<file path="config.mk">
export PLATFORM = ihp-sg13g2
export DESIGN_NAME = mem_result_reader
export DESIGN_NICKNAME = d
export VERILOG_FILES = /design/src/rtl/reader_pkg.sv /design/src/rtl/mem_result_reader.sv
export SDC_FILE = /design/constraint.sdc
export NUM_CORES = 1
export LEC_CHECK = 0
export BUFFER_PORTS_ARGS = -buffer_cell sg13g2_buf_2
export CORE_ASPECT_RATIO = 0.8
export CORE_MARGIN = 30
export CORE_UTILIZATION = 54
export CTS_BUF_LIST = sg13g2_buf_8
export CTS_CLUSTER_SIZE = 4
export DETAILED_ROUTE_END_ITERATION = 8
export PLACE_DENSITY = 0.84
export SETUP_SLACK_MARGIN = 0.02
export SYNTH_ARGS = -nofsm -noshare
export SYNTH_HDL_FRONTEND = slang
export SYNTH_SLANG_ARGS = --single-unit
</file>
<file path="constraint.sdc">
create_clock -name clk -period 1.3 [get_ports clk]
set_input_delay 0.065 -clock clk [delete_from_list [all_inputs] [get_ports clk]]
set_output_delay 0.065 -clock clk [all_outputs]
set_load 0.05 [all_outputs]
</file>
<file path="src/rtl/reader_pkg.sv">
// rtl/reader_pkg.sv - shared types and defaults for the memory result reader
package reader_pkg;

  localparam int WORD_W = 16;

  localparam int DEF_BASE_ADDR = 1000;
  localparam int DEF_NUM_WORDS = 10;
  localparam int DEF_STRIDE    = 2;

  typedef enum logic [2:0] {
    ST_IDLE,
    ST_REQ,
    ST_READ,
    ST_SEND,
    ST_DONE
  } state_t;

endpackage

</file>
<file path="src/rtl/mem_result_reader.sv">
// rtl/mem_result_reader.sv - sweeps result words out of data memory onto a valid/ready port (optional READER_CHECKSUM_EN running sum)
module mem_result_reader
  import reader_pkg::*;
#(
  parameter int BASE_ADDR = DEF_BASE_ADDR,
  parameter int NUM_WORDS = DEF_NUM_WORDS,
  parameter int STRIDE    = DEF_STRIDE
) (
  input  logic              clk,
  input  logic              rst,
  input  logic              start,
  output logic              bus_req,
  input  logic              bus_gnt,
  output logic [WORD_W-1:0] addr,
  output logic              en,
  input  logic [WORD_W-1:0] rd_data,
  output logic [WORD_W-1:0] out_data,
  output logic [WORD_W-1:0] out_idx,
  output logic              out_valid,
  input  logic              out_ready,
  output logic              busy,
  output logic              done,
  output logic [WORD_W-1:0] checksum
);

  localparam logic [WORD_W-1:0] BASE16   = WORD_W'(BASE_ADDR);
  localparam logic [WORD_W-1:0] STRIDE16 = WORD_W'(STRIDE);
  localparam logic [WORD_W-1:0] LAST_IDX = WORD_W'(NUM_WORDS - 1);

  state_t            state_q;
  state_t            state_d;
  logic [WORD_W-1:0] idx_q;
  logic              last_word;
  logic              capture;

  assign last_word = (idx_q == LAST_IDX);
  assign capture   = (state_q == ST_READ) && bus_gnt;

  // The bus is released outside a sweep, so the address collapses to zero then.
  assign addr = bus_req ? WORD_W'(BASE16 + idx_q * STRIDE16) : '0;
  assign en   = 1'b0;

  // State register.
  always_ff @(posedge clk or negedge rst) begin
    if (!rst) begin
      state_q <= ST_IDLE;
    end else begin
      state_q <= state_d;
    end
  end

  // Next-state and state-decoded outputs.
  always_comb begin
    state_d   = state_q;
    bus_req   = 1'b0;
    busy      = 1'b0;
    out_valid = 1'b0;
    done      = 1'b0;
    case (state_q)
      ST_IDLE: begin
        if (start) state_d = ST_REQ;
      end
      ST_REQ: begin
        bus_req = 1'b1;
        busy    = 1'b1;
        if (bus_gnt) state_d = ST_READ;
      end
      ST_READ: begin
        bus_req = 1'b1;
        busy    = 1'b1;
        if (bus_gnt) state_d = ST_SEND;
      end
      ST_SEND: begin
        bus_req   = 1'b1;
        busy      = 1'b1;
        out_valid = 1'b1;
        if (out_ready) state_d = last_word ? ST_DONE : ST_READ;
      end
      ST_DONE: begin
        done = 1'b1;
        if (start) state_d = ST_REQ;
      end
      default: state_d = ST_IDLE;
    endcase
  end

  // Word index and the captured output word; data is frozen for the whole SEND.
  always_ff @(posedge clk or negedge rst) begin
    if (!rst) begin
      idx_q    <= '0;
      out_data <= '0;
      out_idx  <= '0;
    end else begin
      if ((state_q == ST_IDLE || state_q == ST_DONE) && start) begin
        idx_q <= '0;
      end
      if (capture) begin
        out_data <= rd_data;
        out_idx  <= idx_q;
      end
      if (state_q == ST_SEND && out_ready && !last_word) begin
        idx_q <= idx_q + 1'b1;
      end
    end
  end

`ifdef READER_CHECKSUM_EN
  logic [WORD_W-1:0] sum_q;

  // Running wrap-around sum of every captured word, cleared when a sweep starts.
  always_ff @(posedge clk or negedge rst) begin
    if (!rst) begin
      sum_q <= '0;
    end else if ((state_q == ST_IDLE || state_q == ST_DONE) && start) begin
      sum_q <= '0;
    end else if (capture) begin
      sum_q <= sum_q + rd_data;
    end
  end

  assign checksum = sum_q;
`else
  assign checksum = '0;
`endif

endmodule

</file>
After elaboration in Yosys (flattened, before gate mapping)
Index checks and enable logic that the tools add are counted.
- register bits: 51
- input port bits: 21
- output and inout port bits: 69
- add/sub/neg operators: 2
- eq/ne operators: 9
- multiplexer cells: 12
- reduce and logical (&&, ||, !) cells: 11
- operators by type and width (operator ; number):
    $mux 16 ; 3
    $add 10x16->16 const A ; 1
    $add 16x1->16 const B ; 1
    $eq 16x4->1 const B ; 1
    $mux 3 ; 5
    $pmux 3 s4 ; 1
    $eq 3x2->1 const B ; 2
    $ne 2x2->1 const B ; 3
    $logic_and 1x1->1 ; 4
    $reduce_and 4->1 ; 1
    $eq 3x1->1 const B ; 1
    $eq 3x3->1 const B ; 1
    $logic_not 3->1 ; 1
    $mux 1 ; 3
    $reduce_or 3->1 ; 1
    $ne 2x1->1 const B ; 1
    $reduce_bool 2->1 ; 1
    $reduce_or 2->1 ; 1
    $logic_not 1->1 ; 1
    $logic_or 1x1->1 ; 1

Longest topological paths before layout
Gate-level depths: netlist of run 1.
- word-level depth: 5
- gate-level depth with buffers: 8
- depth with buffers taken out: 5

Least setup slack after synthesis of run 1
OpenSTA, ideal clock, no wires.
- path type: register -> output
- from: reg idx_q[5]
- to: out addr[13]
- arrival: 1.158 ns
- required time: 1.235 ns
- slack: 0.077 ns
- stages on the path, launching flop included: 8
- buffers on the path: 2
- path through: dfrbpq_1 -> buf_16 -> or2_1 -> nand3b_1 -> buf_1 -> nand4_1 -> xor2_1 -> nor2_1
- word-level cells in the longest chain between the ends: 2
- RTL lines (element ; line ; text):
    start: declaration ; mem_result_reader.sv:32 ; logic [WORD_W-1:0] idx_q;
    start signal: assignment ; mem_result_reader.sv:102 ; idx_q <= idx_q + 1'b1;
    $add 10x16->16 ; mem_result_reader.sv:40 ; assign addr = bus_req ? WORD_W'(BASE16 + idx_q * STRIDE16) : '0;
    $mux 16 ; mem_result_reader.sv:40 ;
    end: declaration ; mem_result_reader.sv:14 ; output logic [WORD_W-1:0] addr,
Every way passes these cells.

Worst setup path in the final report of run 1
- from: reg idx_q[7]
- to: out addr[11]
Same word-level chain as after synthesis.

==> metrics list, run 1 <==
- The final max-slew violation count came to 0.
* Routed WL: 11,020 µm
- Largest cells by area after synthesis: dfrbpq_1 (51%), mux2_1 (12%), buf_1 (4.0%)
- Dividing the detail-routed via count by the number of cells gives 5.743.
* Register bit count reported by yosys: 51
- Number of hold-slack violations in the final timing report: 0
* Clock Latency Late Sink: 0.18 ns
* Count of warnings emitted by yosys: 1
- Power density normalized to cell area: 1029 nW/µm²
* Antenna diodes: 0
- For this block, the initial DRC count from the detailed router was 108.
- Die W: 166.5 µm
- Routability Congestion: 0.5604
* N_taps: 0
- Clock tree from TritonCTS: done
* Number of hold buffers added after CTS: 0
- Total Die Area: 24,170 µm²
* Proportion of power drawn by flip-flops and latches: 46.2%
- Combinational cell fraction of total power: 39.1%
- The path with the worst hold slack has its endpoint at out_data[12].
- Top cell family by delay on the critical path: simple AND/OR/NAND/NOR gates
- Count of buffering cells on the critical path with inverters included: 3
- In the post-synthesis netlist, the cell with the most instances is dfrbpq_1.
- Area added between synthesis and finish: 22.97%
* Share of synthesized area occupied by flip-flops and latches: 51.02%
- For the worst setup path, the data required time is 1.24 ns.
* Setup violators final: 0
- Of the cells placed in the final design, the portion with a size suffix greater than 1 is 28.91%.
* Number of buffers inserted by port buffering: 71
* Sequential cell area: 2509 µm²
- Total number of clock tree sinks: 51
- Across the VDD grid, the largest voltage drop is 15.19 mV.
- The worst hold path passes through 2 cells.
* Cell chain of the critical path: nor3_2 -> nand3b_1 -> buf_4 -> buf_2 -> nand2_1 -> xor2_1 -> nor2_2 -> buf_8
* Worst stage delay on the critical path: 0.20 ns
- Buffer type at the clock tree root: buf_8
* Htree depth: 3
* Min-Delay Path Class: in2reg
* Type of destination of the critical path: output port
- WS Path Type: reg2out
- Cell type with the highest aggregate area in the netlist: dfrbpq_1
- Global route total overflow: 0
- Max clock buf depth: 2
* Inst Count DP: 355
- Crit share post-route: 94.11%
- Drt wl/cell: 29.23 µm
* DP Worst Slack: 0.007598 ns
- Count of cells along the worst register-to-register path: 6
* Area taken by multi-input logic gates: 2009 µm²
- Setup repair after global routing could not meet its margin everywhere.
- Slowest library cell on the worst path: dfrbpq_2
- Number of distinct library cell variants in the gate-level netlist after synthesis: 30
- Across the run, the number of max-cap violations was 0.
* Total track usage: 5.917%
- Run status: finished, final reports clean
* Syn_area_per_cell: 18.41 µm²
* Capturing point of the worst reg2reg path: idx_q[9]
- The worst setup path is launched from a flop.
- At the pin with the least slew margin, the transition time is 0.2406 ns.
- STA puts the critical path data arrival time at 1.16 ns.
- The core region is 8822 µm².
* Worst setup margin: 0.07657 ns
- Of all nets on the critical path, the largest fanout is 5.
* # rows: 22
* Residual DRC: 0
- On the final layout, the worst clock skew is 0.004615 ns.
* Ports placed on the boundary: 90
- In this run the number of cells on the critical path is 8.
* Largest net degree at the start of global routing: 9
- Starting Density: 55.51%
- Once layout is done, the placed cells without fillers occupy 6022 µm².
- Design internal power: 0.004077 W
- The first global-routing pass estimated 16,010 µm of wire.
- Part of the power in the clock network: 14.7%
- In this run the vertical extent of the chip is 145.2 µm.
- Counting every instance in the synthesized netlist gives 266.
- Summed instance area of the synthesized netlist: 4897 µm²
* Most instantiated flip-flop cell in the synthesis netlist: dfrbpq_1
- Leakage: 215.9 nW
* Initial antenna violation count: 0
* Startpoint of the worst-slack reg-to-reg timing path: state_q[1]
* Timing-limited maximum frequency: 0.8174 GHz
* Vias in the first global route: 2,265
* Clock transition at the register clock pins on the worst setup and hold paths after CTS: 0.03 ns
- The startpoint identified for the worst hold timing path is rd_data[12].
- Net switching is 34.21% of the power.
- Post-layout net count: 395
* Number of max-fanout violations in the final report: 0
* Number of buffers added by the clock tree synthesis step: 9
- List of most frequent post-synthesis cells: dfrbpq_1 (51), mux2_1 (33), buf_1 (27)
- After detailed placement, the total cell area comes to 5585 µm².
- Crit path time final: 1.223 ns
* Worst slew margin: 90.40%
- The count of cells in the finished layout, fillers not included, comes to 377.
- Area fraction of the dominant cell type after synthesis: 51.02%
* Setup slack of the most critical reg-to-reg path: 0.08 ns
- Summed over all nets, the switching power comes to 0.002120 W.
- Detailed-route via count: 2,165
* Post-DP HPWL: 8969 µm
* Pre-antenna DRT Iters: 4
- In this run the remaining antenna-violating nets after routing total 0.
* Count of filler cells inserted in the layout: 422
sequential cells by signal, indices dropped and copies added, names as in the netlist:
name      cells
idx_q        16
out_data     16
out_idx      16
state_q       3
cell families after synthesis:
group	count (synthesis)	share of synthesized area, %
AO/OA/AOI/OAI	28	5.928
XOR/XNOR	9	2.668
buffers and inverters	44	8.522
flip-flops	51	51.02
multiplexers	34	12.63
other	1	0.1482
AND/OR/NAND/NOR	99	19.08
power groups by stage:
stage	combinational [W]	clock, W	sequential (W)
after floorplan	0.00126	0	0.00335
after global routing	0.00257	0.000977	0.00290
final	0.00242	0.000913	0.00286
after global placement	0.00236	0	0.00286
after detailed placement	0.00239	0	0.00288
after CTS	0.00241	0.000934	0.00286
how the worst max path moves through the flow:
stage / startpoint / to / slack [ns]
6_report: idx_q[7] / addr[11] / 0.08
4_1_cts: idx_q[5] / addr[11] / 0.02
3_5_place_dp: idx_q[7] / addr[11] / 0.008
2_1_floorplan: idx_q[5] / addr[13] / 0.08
3_3_place_gp: idx_q[7] / addr[11] / 0.06
5_1_grt: idx_q[2] / addr[14] / -0.02
routing by layer:
metal	wire length (µm)	track usage, %	vias up	share of wire (%)
Metal2	5593	13.45	1006	51
Metal3	5344	10.51	26	48
Metal5	0	0	-	0
Metal4	82	0	0	0.74
Metal1	-	-	1133	-
cells in the final DEF (no fill, tap or decap):
master	count
a21o_1	10
a21oi_1	7
and2_1	9
and3_1	2
and4_1	4
buf_1	37
buf_2	70
buf_4	7
buf_8	13
dfrbpq_1	45
dfrbpq_2	6
inv_1	10
inv_2	1
mux2_1	33
mux2_2	1
nand2_1	15
nand2_2	1
nand2b_1	7
nand3_1	18
nand3b_1	5
nand4_1	8
nor2_1	9
nor2_2	4
nor2b_1	4
nor3_1	4
nor3_2	2
nor4_2	2
o21ai_1	11
or2_1	3
or2_2	2
tielo	18
xnor2_1	3
xor2_1	6
per-stage QoR:
stage | util (%) | TNS (ns) | power (W) | hold slack, ns
floorplan | - | 0 | 0.004611 | 0.1620
global placement | 63.31 | 0 | 0.005215 | 0.2572
detailed placement | 63.31 | 0 | 0.005266 | 0.2586
CTS | 66.58 | 0 | 0.006201 | 0.06844
global route | 68.26 | -0.02760 | 0.006450 | 0.06407
finish | 68.26 | 0 | 0.006197 | 0.08062
cell type report:
type                            instances  area share, %
Inverter                                6         0.5725
Timing Repair Buffer                  118          18.26
Tie cell                               18          2.169
Clock inverter                          5         0.4519
Sequential cell                        51          41.67
Clock buffer                            9          3.525
Multi-Input combinational cell        170          33.35
what timing repair did:
action / 4_1_cts / 5_1_grt
pin swaps: 1 / 4
endpoints found under the setup margin: 6 / 20
resized for setup: 6 / 23
setup buffers: 2 / 6
Note: power is estimated with default switching activity, not from simulation.
==> inputs of run 2 (changes only) <==
CORE_MARGIN = default   (was 30)
==> run 2 against run 1 <==
Compared with the run above:
- via count grew 3.9%
- global-route usage increased by 2.2 points
- core utilization decreased by 0.23 points
- worst hold slack got worse by 0.0033 ns
- first-iteration DRC count up 19%
- setup slack worse by 0.034 ns
- largest power group unchanged
==> metrics list, run 2 (synthesis results as in run 1) <==
* Type of destination of the critical path: flop (was output port)
- Ratio of routed vias to standard cells: 5.950 (was 5.743)
- The worst setup margin is 0.04221 ns (was 0.07657 ns).
* Global route total overflow: 0 (unchanged)
- The wire length per cell after detailed routing came to 26.76 µm (was 29.23 µm).
- Detailed-route via count: 2,249 (was 2,165)
* Initial antenna violation count: 0 (unchanged)
- # rows: 22 (unchanged)
- Ports placed on the boundary: 90 (unchanged)
- Wire length of the first global-routing pass: 15,260 µm (was 16,010 µm)
* Pre-antenna DRT Iters: 4 (unchanged)
- Number of hold-slack violations in the final timing report: 0 (unchanged)
- GR Util Metal4: 0% (unchanged)
- The post-synthesis to final-layout area growth is 22.56% (was 22.97%).
* N_taps: 0 (unchanged)
- Max clock buf depth: 2 (unchanged)
- Buffer type at the clock tree root: buf_8 (unchanged)
- Launching element type of the critical path: flop (unchanged)
* GR peak layer: Metal2 (unchanged)
- The clock insertion delay at the later pin of the skew report was 0.18 ns (about the same).
* Count of filler cells inserted in the layout: 438 (was 422)
- The CTS tree is done (unchanged).
- Largest net degree at the start of global routing: 9 (unchanged)
* Data required, critical path: 1.36 ns (was 1.24 ns)
* Run status: finished, final reports clean (unchanged)
* Timing-limited maximum frequency: 0.7950 GHz (was 0.8174 GHz)
* Htree depth: 3 (unchanged)
- Worst slew margin: 88.96% (was 90.40%)
* Post-layout net count: 396 (was 395)
* Power density normalized to cell area: 1033 nW/µm² (was 1029 nW/µm²)
* Number of design-rule violations left by the first detailed-router iteration: 129 (was 108)
- Setup violators final: 0 (unchanged)
- Residual DRC: 0 (unchanged)
- Metal3 usage in global routing: 13.84% (was 10.51%)
* Max Fanout on Critical Path: 5 (unchanged)
- Number of max-fanout violations in the final report: 0 (unchanged)
- Top cell family by delay on the critical path: simple AND/OR/NAND/NOR gates (unchanged)
- The total half-perimeter wirelength after legalization and detailed placement was 7765 µm (was 8969 µm).
- The arrival time of data at the critical path endpoint was 1.32 ns (was 1.16 ns).
- The clock sink total is 51 (unchanged).
* Min-Delay Path Class: in2reg (unchanged)
- Metal2 global-route usage: 19.21% (was 13.45%)
- Vert. Die Dim: 120.2 µm (was 145.2 µm)
- The overall routed net length came to 10,120 µm (was 11,020 µm).
- Setup repair after global routing missed its margin: yes (unchanged).
* Total non-filler cell area in the finished layout: 6002 µm² (was 6022 µm²)
- Post-DP Area: 5572 µm² (was 5585 µm²)
- The slew at the pin closest to its max-slew limit is 0.2769 ns (was 0.2406 ns).
* Die W: 141.5 µm (was 166.5 µm)
* Count of buffering cells on the critical path with inverters included: 1 (was 3)
- The leading cell type in the layout, fill and taps excluded is buf_2 (unchanged).
* Registers with the highest flip-flop counts: idx_q (16), out_data (16), out_idx (16) (unchanged)
* Final ANT Viol Nets: 0 (unchanged)
- The maximum clock skew at final layout was 0.002704 ns (was 0.004615 ns).
- IR Drop Worst-Case VDD: 9.202 mV (was 15.19 mV)
* Vias in the first global route: 2,282 (was 2,265)
- The leakage power came to 212.7 nW (was 215.9 nW).
- Crit share post-route: 96.75% (was 94.11%)
- Slowest library cell on the worst path: and4_1 (was dfrbpq_2)
- The fraction of layout cells with a size suffix above 1 came to 28.04% (was 28.91%).
* Worst stage delay on the critical path: 0.23 ns (was 0.20 ns)
- Antenna diodes: 0 (unchanged)
- The number of max-cap violations was 0 (unchanged).
- Core ar.: 8822 µm² (unchanged)
- Total Die Area: 17,000 µm² (was 24,170 µm²)
- Commonest cells after routing, fill and taps aside: buf_2 (71), dfrbpq_1 (46), buf_1 (41) (was buf_2 (70), dfrbpq_1 (45), buf_1 (37)).
- Worst Hold Margin: 0.07734 ns (was 0.08062 ns)
* WS Path Type: reg2reg (was reg2out)
- Cell chain of the critical path: buf_1 -> and3_1 -> and4_1 -> nand2_1 -> mux2_1 -> a21o_1 (was nor3_2 -> nand3b_1 -> buf_4 -> buf_2 -> nand2_1 -> xor2_1 -> nor2_2 -> buf_8).
* Number of buffers inserted by port buffering: 71 (unchanged)
* Total power draw: 0.006201 W (was 0.006197 W)
- The number of buffers created by CTS came to 9 (unchanged).
* Crit path time final: 1.258 ns (was 1.223 ns)
- The effective utilization at floorplan came to 55.51% (unchanged).
- DP Worst Slack: 0.03270 ns (was 0.007598 ns)
- The final max-slew violation count was 0 (unchanged).
* Routability Congestion: 0.5425 (was 0.5604)
- Clock transition at the register clock pins on the worst setup and hold paths after CTS: 0.03 ns (about the same)
* Total track usage: 8.111% (was 5.917%)
- Setup TNS: 0 ns (unchanged)
==> run 2: changes by cell type in the layout (fill, tap and decap cells not counted), moves of 2 or more <==
cell,previous run,this run
buf_1,37,41
buf_4,7,3
nor2_1,9,11
nor2_2,4,2
==> run 2: routing by layer <==
metal / vias to the layer above / wire, µm
Metal5: - / 32
Metal1: 1145 / -
Metal4: 6 / 261
Metal2: 1030 / 5069
Metal3: 68 / 4752
==> run 2: cell type report <==
cell class | instances | area, µm² | share of cell area [%]
sequential | 51 | 2508 | 41.78
multi-input combinational | 170 | 2010 | 33.49
timing repair buffer | 119 | 1080 | 17.99
clock buffer | 9 | 212.3 | 3.537
tie | 18 | 130.6 | 2.177
inverter | 6 | 34.47 | 0.5744
clock inverter | 5 | 27.22 | 0.4534
==> run 2: timing repair <==
action                                  in CTS  in global routing
resized for setup                            5                 19
setup buffers                                1                 10
pin swaps                                    1                  7
gates cloned                                 0                  0
endpoints found under the setup margin       9                 14
hold buffers                                 0                  0
==> run 2: worst register-to-register path, stage delays in order, from the launching register on <==
cell      delay, ns
dfrbpq_2       0.21
buf_1          0.15
and3_1         0.20
and4_1         0.23
nand2_1        0.10
mux2_1         0.14
a21o_1         0.12
==> run 2: power breakdown <==
group,switching (W),internal [W],total (W)
Sequential,0.000173,0.00268,0.00286
Clock,0.000394,0.000521,0.000915
Combinational,0.00155,0.000879,0.00243
==> run 2: worst paths after layout <==
kind                            start          end  slack (ns)  cells after the start
hold reg to reg            out_idx[8]   out_idx[8]        0.31                      2
max in group asynchronous         rst  out_idx[13]        0.73                      3
setup / recovery             idx_q[2]     idx_q[7]        0.04                      6
min in group asynchronous         rst   out_idx[0]        0.13                      1
hold / removal             rd_data[2]  out_data[2]        0.08                      2
setup reg to reg             idx_q[2]     idx_q[7]        0.04                      6
==> run 2: metrics by stage <==
stage          instances  util [%]
5_1_grt              378     68.04
6_report             378     68.04
4_1_cts              368     66.23
3_3_place_gp         353     63.16
3_5_place_dp         353     63.16
2_1_floorplan        283         -
